[src/rtl/blram_pkg.sv]
// Shared types and defaults for the block-RAM copy engine and its address generators.
package blram_pkg;

    localparam int ADDR_LEN_DEF  = 14;
    localparam int MEM_DEPTH_DEF = 16384;
    localparam int WORD_W        = 32;

    typedef enum logic [2:0] {
        ST_IDLE = 3'd0,
        ST_RD   = 3'd1,
        ST_LAT  = 3'd2,
        ST_WR   = 3'd3,
        ST_DONE = 3'd4
    } state_t;

endpackage

[src/rtl/blram_copy_addr_gen.sv]
// Word-address walker for one side of a copy: loads base(+offset) and steps up or down by one,
// wrapping modulo 2**ADDR_LEN. o_addr is the address selected for this cycle's edge.
module blram_copy_addr_gen
    import blram_pkg::*;
#(
    parameter int ADDR_LEN = ADDR_LEN_DEF
) (
    input  logic                clk,
    input  logic                rst,
    input  logic                i_load,
    input  logic [ADDR_LEN-1:0] i_base,
    input  logic [ADDR_LEN-1:0] i_offset,
    input  logic                i_down,
    input  logic                i_step,
    output logic [ADDR_LEN-1:0] o_addr
);

    localparam logic [ADDR_LEN-1:0] L_ONE = {{(ADDR_LEN-1){1'b0}}, 1'b1};

    logic [ADDR_LEN-1:0] r_addr;
    logic                r_down;

    // Next address: a descending walk starts at the top of the block, so the offset applies only then.
    always_comb begin
        o_addr = r_addr;
        if (i_load) begin
            if (i_down) begin
                o_addr = i_base + i_offset;
            end else begin
                o_addr = i_base;
            end
        end else if (i_step) begin
            if (r_down) begin
                o_addr = r_addr - L_ONE;
            end else begin
                o_addr = r_addr + L_ONE;
            end
        end else begin
            o_addr = r_addr;
        end
    end

    // Current address and latched direction.
    always_ff @(posedge clk or negedge rst) begin
        if (!rst) begin
            r_addr <= {ADDR_LEN{1'b0}};
            r_down <= 1'b0;
        end else begin
            r_addr <= o_addr;
            if (i_load) begin
                r_down <= i_down;
            end else begin
                r_down <= r_down;
            end
        end
    end

endmodule

[src/rtl/blram_copy_engine.sv]
// memmove-style word copy engine mastering a single-port, 1-cycle-latency block RAM.
// Optional feature: define BLRAM_COPY_SUM_EN to add the o_sum checksum of written words.
module blram_copy_engine
    import blram_pkg::*;
#(
    parameter int ADDR_LEN  = ADDR_LEN_DEF,
    parameter int MEM_DEPTH = MEM_DEPTH_DEF
) (
    input  logic                clk,
    input  logic                rst,
    input  logic                i_start,
    input  logic [ADDR_LEN-1:0] i_src,
    input  logic [ADDR_LEN-1:0] i_dst,
    input  logic [ADDR_LEN:0]   i_len,
    output logic                o_busy,
    output logic                o_done,
    output logic                o_ram_we,
    output logic [ADDR_LEN-1:0] o_ram_addr,
    output logic [WORD_W-1:0]   o_ram_wdata,
`ifdef BLRAM_COPY_SUM_EN
    output logic [WORD_W-1:0]   o_sum,
`endif
    input  logic [WORD_W-1:0]   i_ram_rdata
);

    localparam logic [ADDR_LEN:0]   L_DEPTH   = MEM_DEPTH[ADDR_LEN:0];
    localparam logic [ADDR_LEN:0]   L_REM_ONE = {{ADDR_LEN{1'b0}}, 1'b1};
    localparam logic [ADDR_LEN-1:0] L_ONE     = {{(ADDR_LEN-1){1'b0}}, 1'b1};

    state_t              r_state;
    logic [ADDR_LEN:0]   r_rem;
    logic [ADDR_LEN:0]   w_len_eff;
    logic [ADDR_LEN-1:0] w_off;
    logic                w_down;
    logic                w_accept;
    logic                w_step;
    logic [ADDR_LEN-1:0] w_src_addr;
    logic [ADDR_LEN-1:0] w_dst_addr;

    // Length clamp to the RAM depth.
    always_comb begin
        if (i_len > L_DEPTH) begin
            w_len_eff = L_DEPTH;
        end else begin
            w_len_eff = i_len;
        end
    end

    // A full-depth length has zero low bits, so len-1 wraps to the last word as required.
    assign w_off    = w_len_eff[ADDR_LEN-1:0] - L_ONE;
    assign w_down   = (i_dst > i_src);
    assign w_accept = (r_state == ST_IDLE) && i_start;
    assign w_step   = (r_state == ST_WR);

    blram_copy_addr_gen #(.ADDR_LEN(ADDR_LEN)) u_src_gen (
        .clk      (clk),
        .rst      (rst),
        .i_load   (w_accept),
        .i_base   (i_src),
        .i_offset (w_off),
        .i_down   (w_down),
        .i_step   (w_step),
        .o_addr   (w_src_addr)
    );

    blram_copy_addr_gen #(.ADDR_LEN(ADDR_LEN)) u_dst_gen (
        .clk      (clk),
        .rst      (rst),
        .i_load   (w_accept),
        .i_base   (i_dst),
        .i_offset (w_off),
        .i_down   (w_down),
        .i_step   (w_step),
        .o_addr   (w_dst_addr)
    );

    // Copy sequencer with registered RAM-side and status outputs.
    always_ff @(posedge clk or negedge rst) begin
        if (!rst) begin
            r_state     <= ST_IDLE;
            r_rem       <= {(ADDR_LEN+1){1'b0}};
            o_busy      <= 1'b0;
            o_done      <= 1'b0;
            o_ram_we    <= 1'b0;
            o_ram_addr  <= {ADDR_LEN{1'b0}};
            o_ram_wdata <= {WORD_W{1'b0}};
        end else begin
            case (r_state)
                ST_IDLE: begin
                    o_done   <= 1'b0;
                    o_ram_we <= 1'b0;
                    if (i_start) begin
                        r_rem <= w_len_eff;
                        if (w_len_eff != {(ADDR_LEN+1){1'b0}}) begin
                            r_state    <= ST_RD;
                            o_busy     <= 1'b1;
                            o_ram_addr <= w_src_addr;
                        end else begin
                            r_state <= ST_DONE;
                            o_busy  <= 1'b0;
                            o_done  <= 1'b1;
                        end
                    end else begin
                        r_state <= ST_IDLE;
                    end
                end
                ST_RD: begin
                    r_state <= ST_LAT;
                end
                ST_LAT: begin
                    // Read data for the address held since RD is valid now.
                    r_state     <= ST_WR;
                    o_ram_addr  <= w_dst_addr;
                    o_ram_we    <= 1'b1;
                    o_ram_wdata <= i_ram_rdata;
                end
                ST_WR: begin
                    o_ram_we <= 1'b0;
                    r_rem    <= r_rem - L_REM_ONE;
                    if (r_rem == L_REM_ONE) begin
                        r_state <= ST_DONE;
                        o_busy  <= 1'b0;
                        o_done  <= 1'b1;
                    end else begin
                        r_state    <= ST_RD;
                        o_ram_addr <= w_src_addr;
                    end
                end
                ST_DONE: begin
                    o_done  <= 1'b0;
                    r_state <= ST_IDLE;
                end
                default: begin
                    r_state  <= ST_IDLE;
                    o_busy   <= 1'b0;
                    o_done   <= 1'b0;
                    o_ram_we <= 1'b0;
                end
            endcase
        end
    end

`ifdef BLRAM_COPY_SUM_EN
    // Running checksum of every word written; held from DONE until the next acceptance.
    always_ff @(posedge clk or negedge rst) begin
        if (!rst) begin
            o_sum <= {WORD_W{1'b0}};
        end else if (w_accept) begin
            o_sum <= {WORD_W{1'b0}};
        end else if (r_state == ST_WR) begin
            o_sum <= o_sum + o_ram_wdata;
        end else begin
            o_sum <= o_sum;
        end
    end
`endif

endmodule

[config.mk]
export PLATFORM = ihp-sg13g2
export DESIGN_NAME = blram_copy_engine
export DESIGN_NICKNAME = d
export VERILOG_FILES = /design/src/rtl/blram_pkg.sv /design/src/rtl/blram_copy_addr_gen.sv /design/src/rtl/blram_copy_engine.sv
export SDC_FILE = /design/constraint.sdc
export NUM_CORES = 1
export LEC_CHECK = 0
export BUFFER_PORTS_ARGS = -buffer_cell sg13g2_buf_4
export CORE_MARGIN = 24
export CORE_UTILIZATION = 50
export CTS_CLUSTER_SIZE = 6
export DETAILED_ROUTE_END_ITERATION = 10
export GPL_TIMING_DRIVEN = 0
export PLACE_DENSITY = 0.72
export SYNTH_ARGS = -nofsm -noshare
export SYNTH_HDL_FRONTEND = slang
export SYNTH_SLANG_ARGS = --single-unit
[constraint.sdc]
create_clock -name clk -period 4.6 [get_ports clk]
set_input_delay 0.23 -clock clk [delete_from_list [all_inputs] [get_ports clk]]
set_output_delay 0.23 -clock clk [all_outputs]
set_load 0.02 [all_outputs]
==> impl_metrics.toml, run 1 <==
[die]
start_util_pct = 51.4
rows = 42
dieArea_sq_um = 44500
tapCellCount = 0
die_x_um = 211
die_height_um = 211
ioPinCount = 127
core_sq_um = 25800

[power]
peakVddDrop_mv = 2.92
power-per-cell-area_nw_per_um2 = 284
total_power_mw = 4.53
p_leak_nw = 715

[timing]
fin_skew_ns = 0.00550
drv_fanout = 1
clock.fmax_mhz = 368
fin_tns_setup_ns = 0
period_minus_slack_ns = 2.72
setup_viol = 0
rsz0062_at_grt = "no"
whs_ns = 0.126
relSlewSlack_pct = 71.0
worst_pin_slew_ns = 0.728
slew_viol_final = 0
hold_viol_final = 0
fin_crit_sh_pct = 59.1

[critical_path]
crit_path_max_fanout = 8
slowest_stage = "xnor2_1"
r2r_start = "r_state[1]"
path_cells = "buf_4 > buf_1 > or4_1 > buf_4 > nor4_1 > xnor2_1 > and2_1 > buf_1 > o21ai_1 > a221oi_1 > a221oi_1 > buf_2 > a21oi_1 > o21ai_1 > a21oi_1 > mux2_1 > a221oi_1 > o21ai_1"
rr_worst_depth = 14
cp_data_arrival_time_ns = 2.89
slowest_delay_ns = 0.32
start_kind = "primary input"
r2r_setup_slack_ns = 2.32
cp.required_ns = 4.77
r2r-end = "r_rem[10]"
end_kind = "flop"
critical_path_class = "in2reg"

[yosys]
synth-seq-cells = 96
synthMuxAreaShare_pct = 6.01
synth_area_sq_um = 13300
synth_top_area_share_pct = 35.4
synthCells = 977
syn-num-nets = 1055
synth-xor-area-share_pct = 6.34
yosys.area_share.simple_pct = 25.0
synth_area_leader_cell = "dfrbpq_1"
synth_ff_type = "dfrbpq_1"
synthTopCellsByArea = "dfrbpq_1, o21ai_1, mux2_1"
yosysMostFrequentCell = "o21ai_1"
ys_warn_count = 1
synth_compound_gate_area_share_pct = 20.4
ys_seq_area_share_pct = 35.4
yosysUniqueCellTypes = 32
synth_common_cells = "o21ai_1, nand2_1, dfrbpq_1"
synth_comb_area_leader = "simple AND/OR/NAND/NOR gates"
syn_avg_cell_area_sq_um = 13.6

[routing]
drtIter0Drc = 598
ant_nets = 0
post_drt_wl_per_cell_um = 29.4
drc = 0
first_pass_iters = 5
routed_wl_um = 34200
avgViaCountPerCell = 6.69
vias = 7769

[placement]
dp_hpwl_um = 27800
placed_cells = 1144
port_buffers = 101
routabilityCongestion = 0.582

[cts]
cts_resized = 0
htree_levels = 4
clock_sinks = 96
cts_tree = "built"
clkLatencyLatePin_ns = 0.30
holdBufCountCts = 0
cts_max_path_buffers = 2
cts_made_buffers = 17
cts_setup_buffers = 0
clk_pin_slew_ns = 0.03
root_buffer = "buf_8"

[layout]
area_growth_pct = 20.3
utilization_pct = 61.9
fin_nets = 1241
num_antenna_cells = 0
nFillCells = 1390
drive_above_1_share_pct = 11.2
layout.cells.non_filler = 1161

[hold_path]
hold_start = "i_ram_rdata[8]"
min_path_cells = 2
hold_path.class = "in2reg"
worst_hold_path.endpoint = "o_ram_wdata[8]"

[grt]
grt_pass1_vias = 7394
grt_max_degree = 17
gr-total-overflow = 0
grt_usage_pct = 10.1
antenna_found_initial = 0
grt_first_pass_wirelength_um = 51600

[status]
violations = "max-fanout violations"
status = "finished, violations left"

[job]
max_cap_violations = 0
[worst max path at each step]
| stage | slack (ns) | start | end |
|---|---|---|---|
| final | 1.88 | i_len[2] | o_ram_addr[13] |
| after CTS | 1.82 | i_len[2] | o_ram_addr[13] |
| after global placement | 1.68 | i_len[1] | o_ram_addr[13] |
| after floorplan | 2.17 | i_len[1] | o_ram_addr[13] |
| after detailed placement | 1.51 | i_len[2] | o_ram_addr[13] |
| after global routing | 1.56 | i_len[2] | o_ram_addr[13] |
[stage by stage]
stage / instance area, sq um / setup slack (ns)
finish: 16000 / 1.88
global route: 16000 / 1.56
CTS: 16000 / 1.82
detailed placement: 15200 / 1.51
global placement: 14800 / 1.68
floorplan: 13300 / 2.17
[cell usage in the layout (no fill, tap or decap), drive strengths merged]
master  netlist  layout
or3          10      10
mux2         44      44
nor4         11      11
and3          7       7
nor3         27      27
or4           3       3
dfrbpq       96      96
or2          11      11
xor2         13      13
nand3        20      20
nand4        13      13
a21oi        66      66
xnor2        45      45
and4          4       4
nand2       106     106
o21ai       111     111
nand2b       25      25
a21o         21      21
nor2         87      87
and2         23      23
a221oi       25      25
nor2b        22      22
a22oi        43      43
inv          47      47
nand3b       12      12
buf          85     269
[metal layers]
layer	share of wire, %	wire length, um	global-route usage (%)	up-vias
Metal1	-	-	-	3845
Metal2	45	15200	23.2	3607
Metal3	48	16600	17.2	313
Metal4	6.9	2370	0.519	4
Metal5	0.041	14	0	-
[registers in the layout, indices dropped and copies added (netlist names)]
register	count
o_ram_wdata	32
r_rem	15
o_ram_addr	14
u_dst_gen.r_addr	14
u_src_gen.r_addr	14
r_state	3
o_busy	1
o_done	1
o_ram_we	1
u_dst_gen.r_down	1
[worst max-delay path: cells and delay by family]
| kind | cells | cell delay (ns) |
|---|---|---|
| xor gates and xnor gates | 1 | 0.32 |
| muxes | 1 | 0.19 |
| buffers and inverters | 5 | 0.52 |
| AOI/OAI and AO/OA | 8 | 1.03 |
| and+or+nand+nor | 3 | 0.58 |
[logic make-up (layout without fill, tap and decap cells)]
logic type,Yosys count,count (layout)
XOR/XNOR,58,58
multiplexers,44,44
AND/OR/NAND/NOR,381,381
flip-flops,96,96
buffers and inverters,132,316
AO/OA/AOI/OAI,266,266
[final cells by class]
| cell class | count | area [sq um] | area share (%) |
|---|---|---|---|
| Clock buffer | 17 | 749 | 4.69 |
| Buffer | 85 | 655 | 4.10 |
| Inverter | 47 | 256 | 1.60 |
| Timing Repair Buffer | 167 | 1950 | 12.2 |
| Sequential cell | 96 | 4700 | 29.4 |
| Multi-Input combinational cell | 749 | 7670 | 48.0 |
[power by group]
part           total [mW]  switching [mW]  internal, mW
clock               0.767           0.246         0.520
combinational        1.92            1.08         0.837
sequential           1.85           0.154          1.69
total                4.53            1.48          3.05
Power figures use the tool's default switching activity.
==> inputs of run 2 (changes only) <==
clock period = 2.8 ns   (was 4.6 ns; I/O delays follow)
==> impl_metrics.toml, run 2 (same netlist as run 1, synthesis figures left out) <==
[status]
status = "finished, violations left"
violations = "max-fanout violations"

[routing]
routed_wl_um = 34100
ant_nets = 0
drc = 0
avgViaCountPerCell = 6.67
vias = 7761
first_pass_iters = 5
post_drt_wl_per_cell_um = 29.3
drtIter0Drc = 624

[die]
rows = 42
core_sq_um = 25800
die_x_um = 211
die_height_um = 211
start_util_pct = 51.4
tapCellCount = 0
dieArea_sq_um = 44500
ioPinCount = 127

[placement]
placed_cells = 1144
port_buffers = 101
pre_cts_slack_ns = -0.201
routabilityCongestion = 0.582
dp_hpwl_um = 27800

[power]
pwr-share-comb_pct = 42.4
power.share.sequential_pct = 40.7
p_int_mw = 5.01
sw_frac_of_total_pct = 32.7
peakVddDrop_mv = 4.80
p_leak_nw = 714
power-per-cell-area_nw_per_um2 = 465
total_power_mw = 7.45
pwr-share-clk_pct = 16.9
switching_power_mw = 2.44

[grt]
use_metal3_pct = 17.2
grt_pass1_vias = 7394
grt.busiest_layer = "Metal2"
grt_first_pass_wirelength_um = 51600
metal2_usage_pct = 23.2
gr-total-overflow = 0
antenna_found_initial = 0
grt_use_metal4_pct = 0.519
grt_max_degree = 17
grt_usage_pct = 10.1

[layout]
largestRegisters = "o_ram_wdata (32), r_rem (15)"
multi_input_area_sq_um = 7680
regArea_sq_um = 4700
final_cell_mix = "buf_1, o21ai_1, nand2_1, buf_4, dfrbpq_1"
area_growth_pct = 20.6
regMostFlops = "o_ram_wdata"
nFillCells = 1385
drive_above_1_share_pct = 11.4
num_antenna_cells = 0
layout_commonest_cell = "buf_1"
fin_nets = 1244
largest_register_ffs = 32
layout.cells.non_filler = 1164

[timing]
hold_viol_final = 0
relSlewSlack_pct = 70.0
slew_viol_final = 0
fin_crit_sh_pct = 89.8
rsz0062_at_grt = "no"
drv_fanout = 1
worst_pin_slew_ns = 0.752
period_minus_slack_ns = 2.52
layout_setup_ws_ns = 0.284
setup_viol = 0
clock.fmax_mhz = 398
fin_skew_ns = 0.00456

[critical_path]
slowest_stage = "a221oi_1"
crit_buf_inv = 3
end_kind = "flop"
crit_path_max_fanout = 8
critical_path_class = "in2reg"
path_cells = "buf_4 > buf_1 > or4_1 > buf_4 > nor4_2 > a21oi_2 > o21ai_1 > nand4_1 > a221oi_1 > o21ai_1 > nand4_1 > a21oi_1 > a21o_1 > a21o_1 > nand2b_1 > and4_1"
slowest_delay_ns = 0.35
cp.required_ns = 2.98
crit_family = "compound AO/OA/AOI/OAI gates"
cp_data_arrival_time_ns = 2.70
start_kind = "primary input"

[cts]
cts_max_path_buffers = 2
root_buffer = "buf_8"
clk_pin_slew_ns = 0.03
cts_tree = "built"
holdBufCountCts = 0
clkLatencyLatePin_ns = 0.30
htree_levels = 4
clock_sinks = 96
cts_made_buffers = 17

[hold_path]
hold_path.class = "in2reg"

[job]
max_cap_violations = 0
## run 2: changes by cell type in the layout (fill, tap and decap cells not counted), sizes merged
| cell | change |
|---|---|
| buf | +3 |
## run 2: area by class of cell
type / instances / area share (%)
Buffer: 85 / 4.09
Clock buffer: 17 / 4.68
Inverter: 47 / 1.60
Multi-Input combinational cell: 749 / 48.0
Sequential cell: 96 / 29.4
Timing Repair Buffer: 170 / 12.3
## run 2: routing by layer
| metal | routed length, um | part of all wire (%) | up-vias |
|---|---|---|---|
| Metal5 | 0 | 0 | - |
| Metal4 | 2100 | 6.2 | 0 |
| Metal3 | 16600 | 49 | 299 |
| Metal2 | 15500 | 45 | 3608 |
| Metal1 | - | - | 3854 |
## run 2: stage by stage
step	hold WS [ns]	area, sq um	TNS (ns)	utilization, %
after floorplan	0.234	13300	0	-
after global placement	0.276	14800	-0.0333	57.1
after detailed placement	0.279	15200	-0.799	59.0
after CTS	0.0192	16000	0	61.9
after global routing	0.00803	16000	0	62.0
final	0.0369	16000	0	62.0
## run 2: power by group through the flow
stage / Clock (mW) / Sequential [mW] / Combinational [mW]
after CTS: 1.27 / 3.03 / 3.14
final: 1.26 / 3.04 / 3.16
after global routing: 1.32 / 3.09 / 3.44
after detailed placement: 0 / 3.04 / 3.12
after global placement: 0 / 3.03 / 2.96
after floorplan: 0 / 3.18 / 1.79
## run 2: path summary, 6_finish.rpt
| check | startpoint | to | slack (ns) | cells after the start |
|---|---|---|---|---|
| max | i_len[2] | u_dst_gen.r_addr[13] | 0.28 | 16 |
| min | i_ram_rdata[8] | o_ram_wdata[8] | 0.04 | 2 |
| max reg2reg | r_state[1] | r_rem[10] | 0.50 | 14 |
| min reg2reg | o_ram_addr[6] | o_ram_addr[6] | 0.29 | 2 |
| max in group asynchronous | rst | u_src_gen.r_addr[10] | 1.94 | 4 |
| min in group asynchronous | rst | u_src_gen.r_addr[2] | 0.19 | 2 |
## run 2: repair_timing
item | 4_1_cts | 5_1_grt
endpoints found under the setup margin | 0 | 7
hold endpoints to repair | 0 | 0
resized for setup | 0 | 2
setup buffers | 0 | 3
==> inputs of run 3 (changes only) <==
==> constraint.sdc (replaced) <==
create_clock -name clk -period 2.6 [get_ports clk]
set_input_delay 0.13 -clock clk [delete_from_list [all_inputs] [get_ports clk]]
set_output_delay 0.13 -clock clk [all_outputs]
set_load 0.1 [all_outputs]
==> impl_metrics.toml, run 3 (same netlist as run 1, synthesis figures left out) <==
[status]
status = "finished, violations left"
violations = "max-fanout violations"

[routing]
ant_nets = 0
first_pass_iters = 5
drc = 0
drtIter0Drc = 617
vias = 7784
routed_wl_um = 34300
post_drt_wl_per_cell_um = 29.3
avgViaCountPerCell = 6.65

[critical_path]
critical_path_class = "in2reg"
r2r_start = "r_state[1]"
end_kind = "flop"
cp.required_ns = 2.78
cp_data_arrival_time_ns = 2.63
crit_path_max_fanout = 8
r2r_setup_slack_ns = 0.31
r2r-end = "r_rem[10]"
start_kind = "primary input"
rr_worst_depth = 14

[grt]
grt_max_degree = 17
antenna_found_initial = 0
grt_pass1_vias = 7405
grt_usage_pct = 10.1
gr-total-overflow = 0
grt_first_pass_wirelength_um = 51700

[layout]
num_antenna_cells = 0
largestRegisters = "o_ram_wdata (32), r_rem (15)"
fin_nets = 1250
regMostFlops = "o_ram_wdata"
area_growth_pct = 21.0
largest_register_ffs = 32
multi_input_area_sq_um = 7680
drive_above_1_share_pct = 11.7
utilization_pct = 62.2
layout_commonest_cell = "buf_1"
regArea_sq_um = 4700
fin_area_sq_um = 16100
final_cell_mix = "buf_1, o21ai_1, nand2_1, buf_4, dfrbpq_1"
nFillCells = 1385

[hold_path]
worst_hold_path.endpoint = "o_ram_wdata[30]"
hold_path.class = "in2reg"
min_path_cells = 2
hold_start = "i_ram_rdata[30]"

[cts]
clock_sinks = 96
htree_levels = 4
root_buffer = "buf_8"
cts_made_buffers = 17
cts_tree = "built"
clkLatencyLatePin_ns = 0.30
cts_max_path_buffers = 2
clk_pin_slew_ns = 0.03

[die]
rows = 42
core_sq_um = 25800
dieArea_sq_um = 44500
start_util_pct = 51.4
ioPinCount = 127
die_x_um = 211
die_height_um = 211
tapCellCount = 0

[power]
p_leak_nw = 710
power-per-cell-area_nw_per_um2 = 566
pwr-share-comb_pct = 49.2
p_int_mw = 5.43
switching_power_mw = 3.68
total_power_mw = 9.10
peakVddDrop_mv = 5.83
sw_frac_of_total_pct = 40.4
power.share.sequential_pct = 35.9
pwr-share-clk_pct = 14.9

[placement]
routabilityCongestion = 0.582
placed_area_sq_um = 15200
dp_hpwl_um = 27800
port_buffers = 101

[job]
max_cap_violations = 0

[timing]
slew_viol_final = 0
setup_viol = 0
drv_fanout = 1
rsz0062_at_grt = "yes"
clock.fmax_mhz = 407
fin_crit_sh_pct = 94.5
period_minus_slack_ns = 2.46
relSlewSlack_pct = 71.6
worst_pin_slew_ns = 0.711
hold_viol_final = 0
fin_skew_ns = 0.00343
run 3: repair_timing:
| action | 4_1_cts | 5_1_grt |
|---|---|---|
| hold endpoints to repair | 0 | 1 |
| setup endpoints to repair | 2 | 15 |
| setup buffers | 1 | 7 |
| resized for setup | 1 | 3 |
| pin swaps | 1 | 6 |
| hold buffers | 0 | 1 |
run 3: cell type report:
class / instances / share of cell area (%)
Sequential cell: 96 / 29.3
Clock buffer: 17 / 4.66
Inverter: 47 / 1.59
Multi-Input combinational cell: 749 / 47.8
Timing Repair Buffer: 176 / 12.6
Buffer: 85 / 4.09
run 3: stage by stage:
step                worst slack (ns)  hold slack [ns]  setup TNS (ns)  cells
floorplan                      0.270            0.224               0    977
global placement              -0.223            0.276          -0.841   1078
detailed placement            -0.391            0.279           -4.04   1144
CTS                           0.0463          0.00921               0   1162
global route                 -0.0284          0.00186         -0.0470   1170
finish                         0.143           0.0274               0   1170
run 3: worst max-delay path, cell delays in order:
cell and delay [ns]:
buf_4 0.06, buf_1 0.14, or4_1 0.19, buf_4 0.10, nor4_2 0.19, a21oi_1 0.10, or3_1 0.18, buf_1 0.10
buf_1 0.14, a221oi_1 0.19, a221oi_1 0.13, buf_2 0.12, a21oi_1 0.10, o21ai_1 0.12, a21oi_1 0.15, mux2_1 0.19
a221oi_1 0.13, buf_2 0.12, o21ai_1 0.06
run 3: worst max path at each step:
| stage | end | from | slack, ns | depth (start not counted) |
|---|---|---|---|---|
| after floorplan | o_ram_addr[13] | i_len[1] | 0.27 | 17 |
| after global placement | o_ram_addr[13] | i_len[1] | -0.22 | 17 |
| after detailed placement | o_ram_addr[13] | i_len[2] | -0.39 | 18 |
| after CTS | u_dst_gen.r_addr[3] | i_dst[1] | 0.05 | 17 |
| after global routing | o_ram_addr[13] | i_len[2] | -0.03 | 19 |
| final | o_ram_addr[13] | i_len[2] | 0.14 | 19 |
run 3: routing by layer:
metal | GRT usage [%] | up-vias | routed length [um]
Metal5 | 0 | - | 0
Metal4 | 0.519 | 0 | 2220
Metal3 | 17.2 | 297 | 16600
Metal2 | 23.2 | 3624 | 15500
Metal1 | - | 3863 | -
run 3: power groups by stage:
stage | Clock (mW) | Sequential, mW | Combinational (mW)
final | 1.35 | 3.27 | 4.48
after CTS | 1.37 | 3.27 | 4.46
after global routing | 1.43 | 3.33 | 4.78
after global placement | 0 | 3.26 | 4.26
after floorplan | 0 | 4.47 | 1.93
after detailed placement | 0 | 3.28 | 4.43
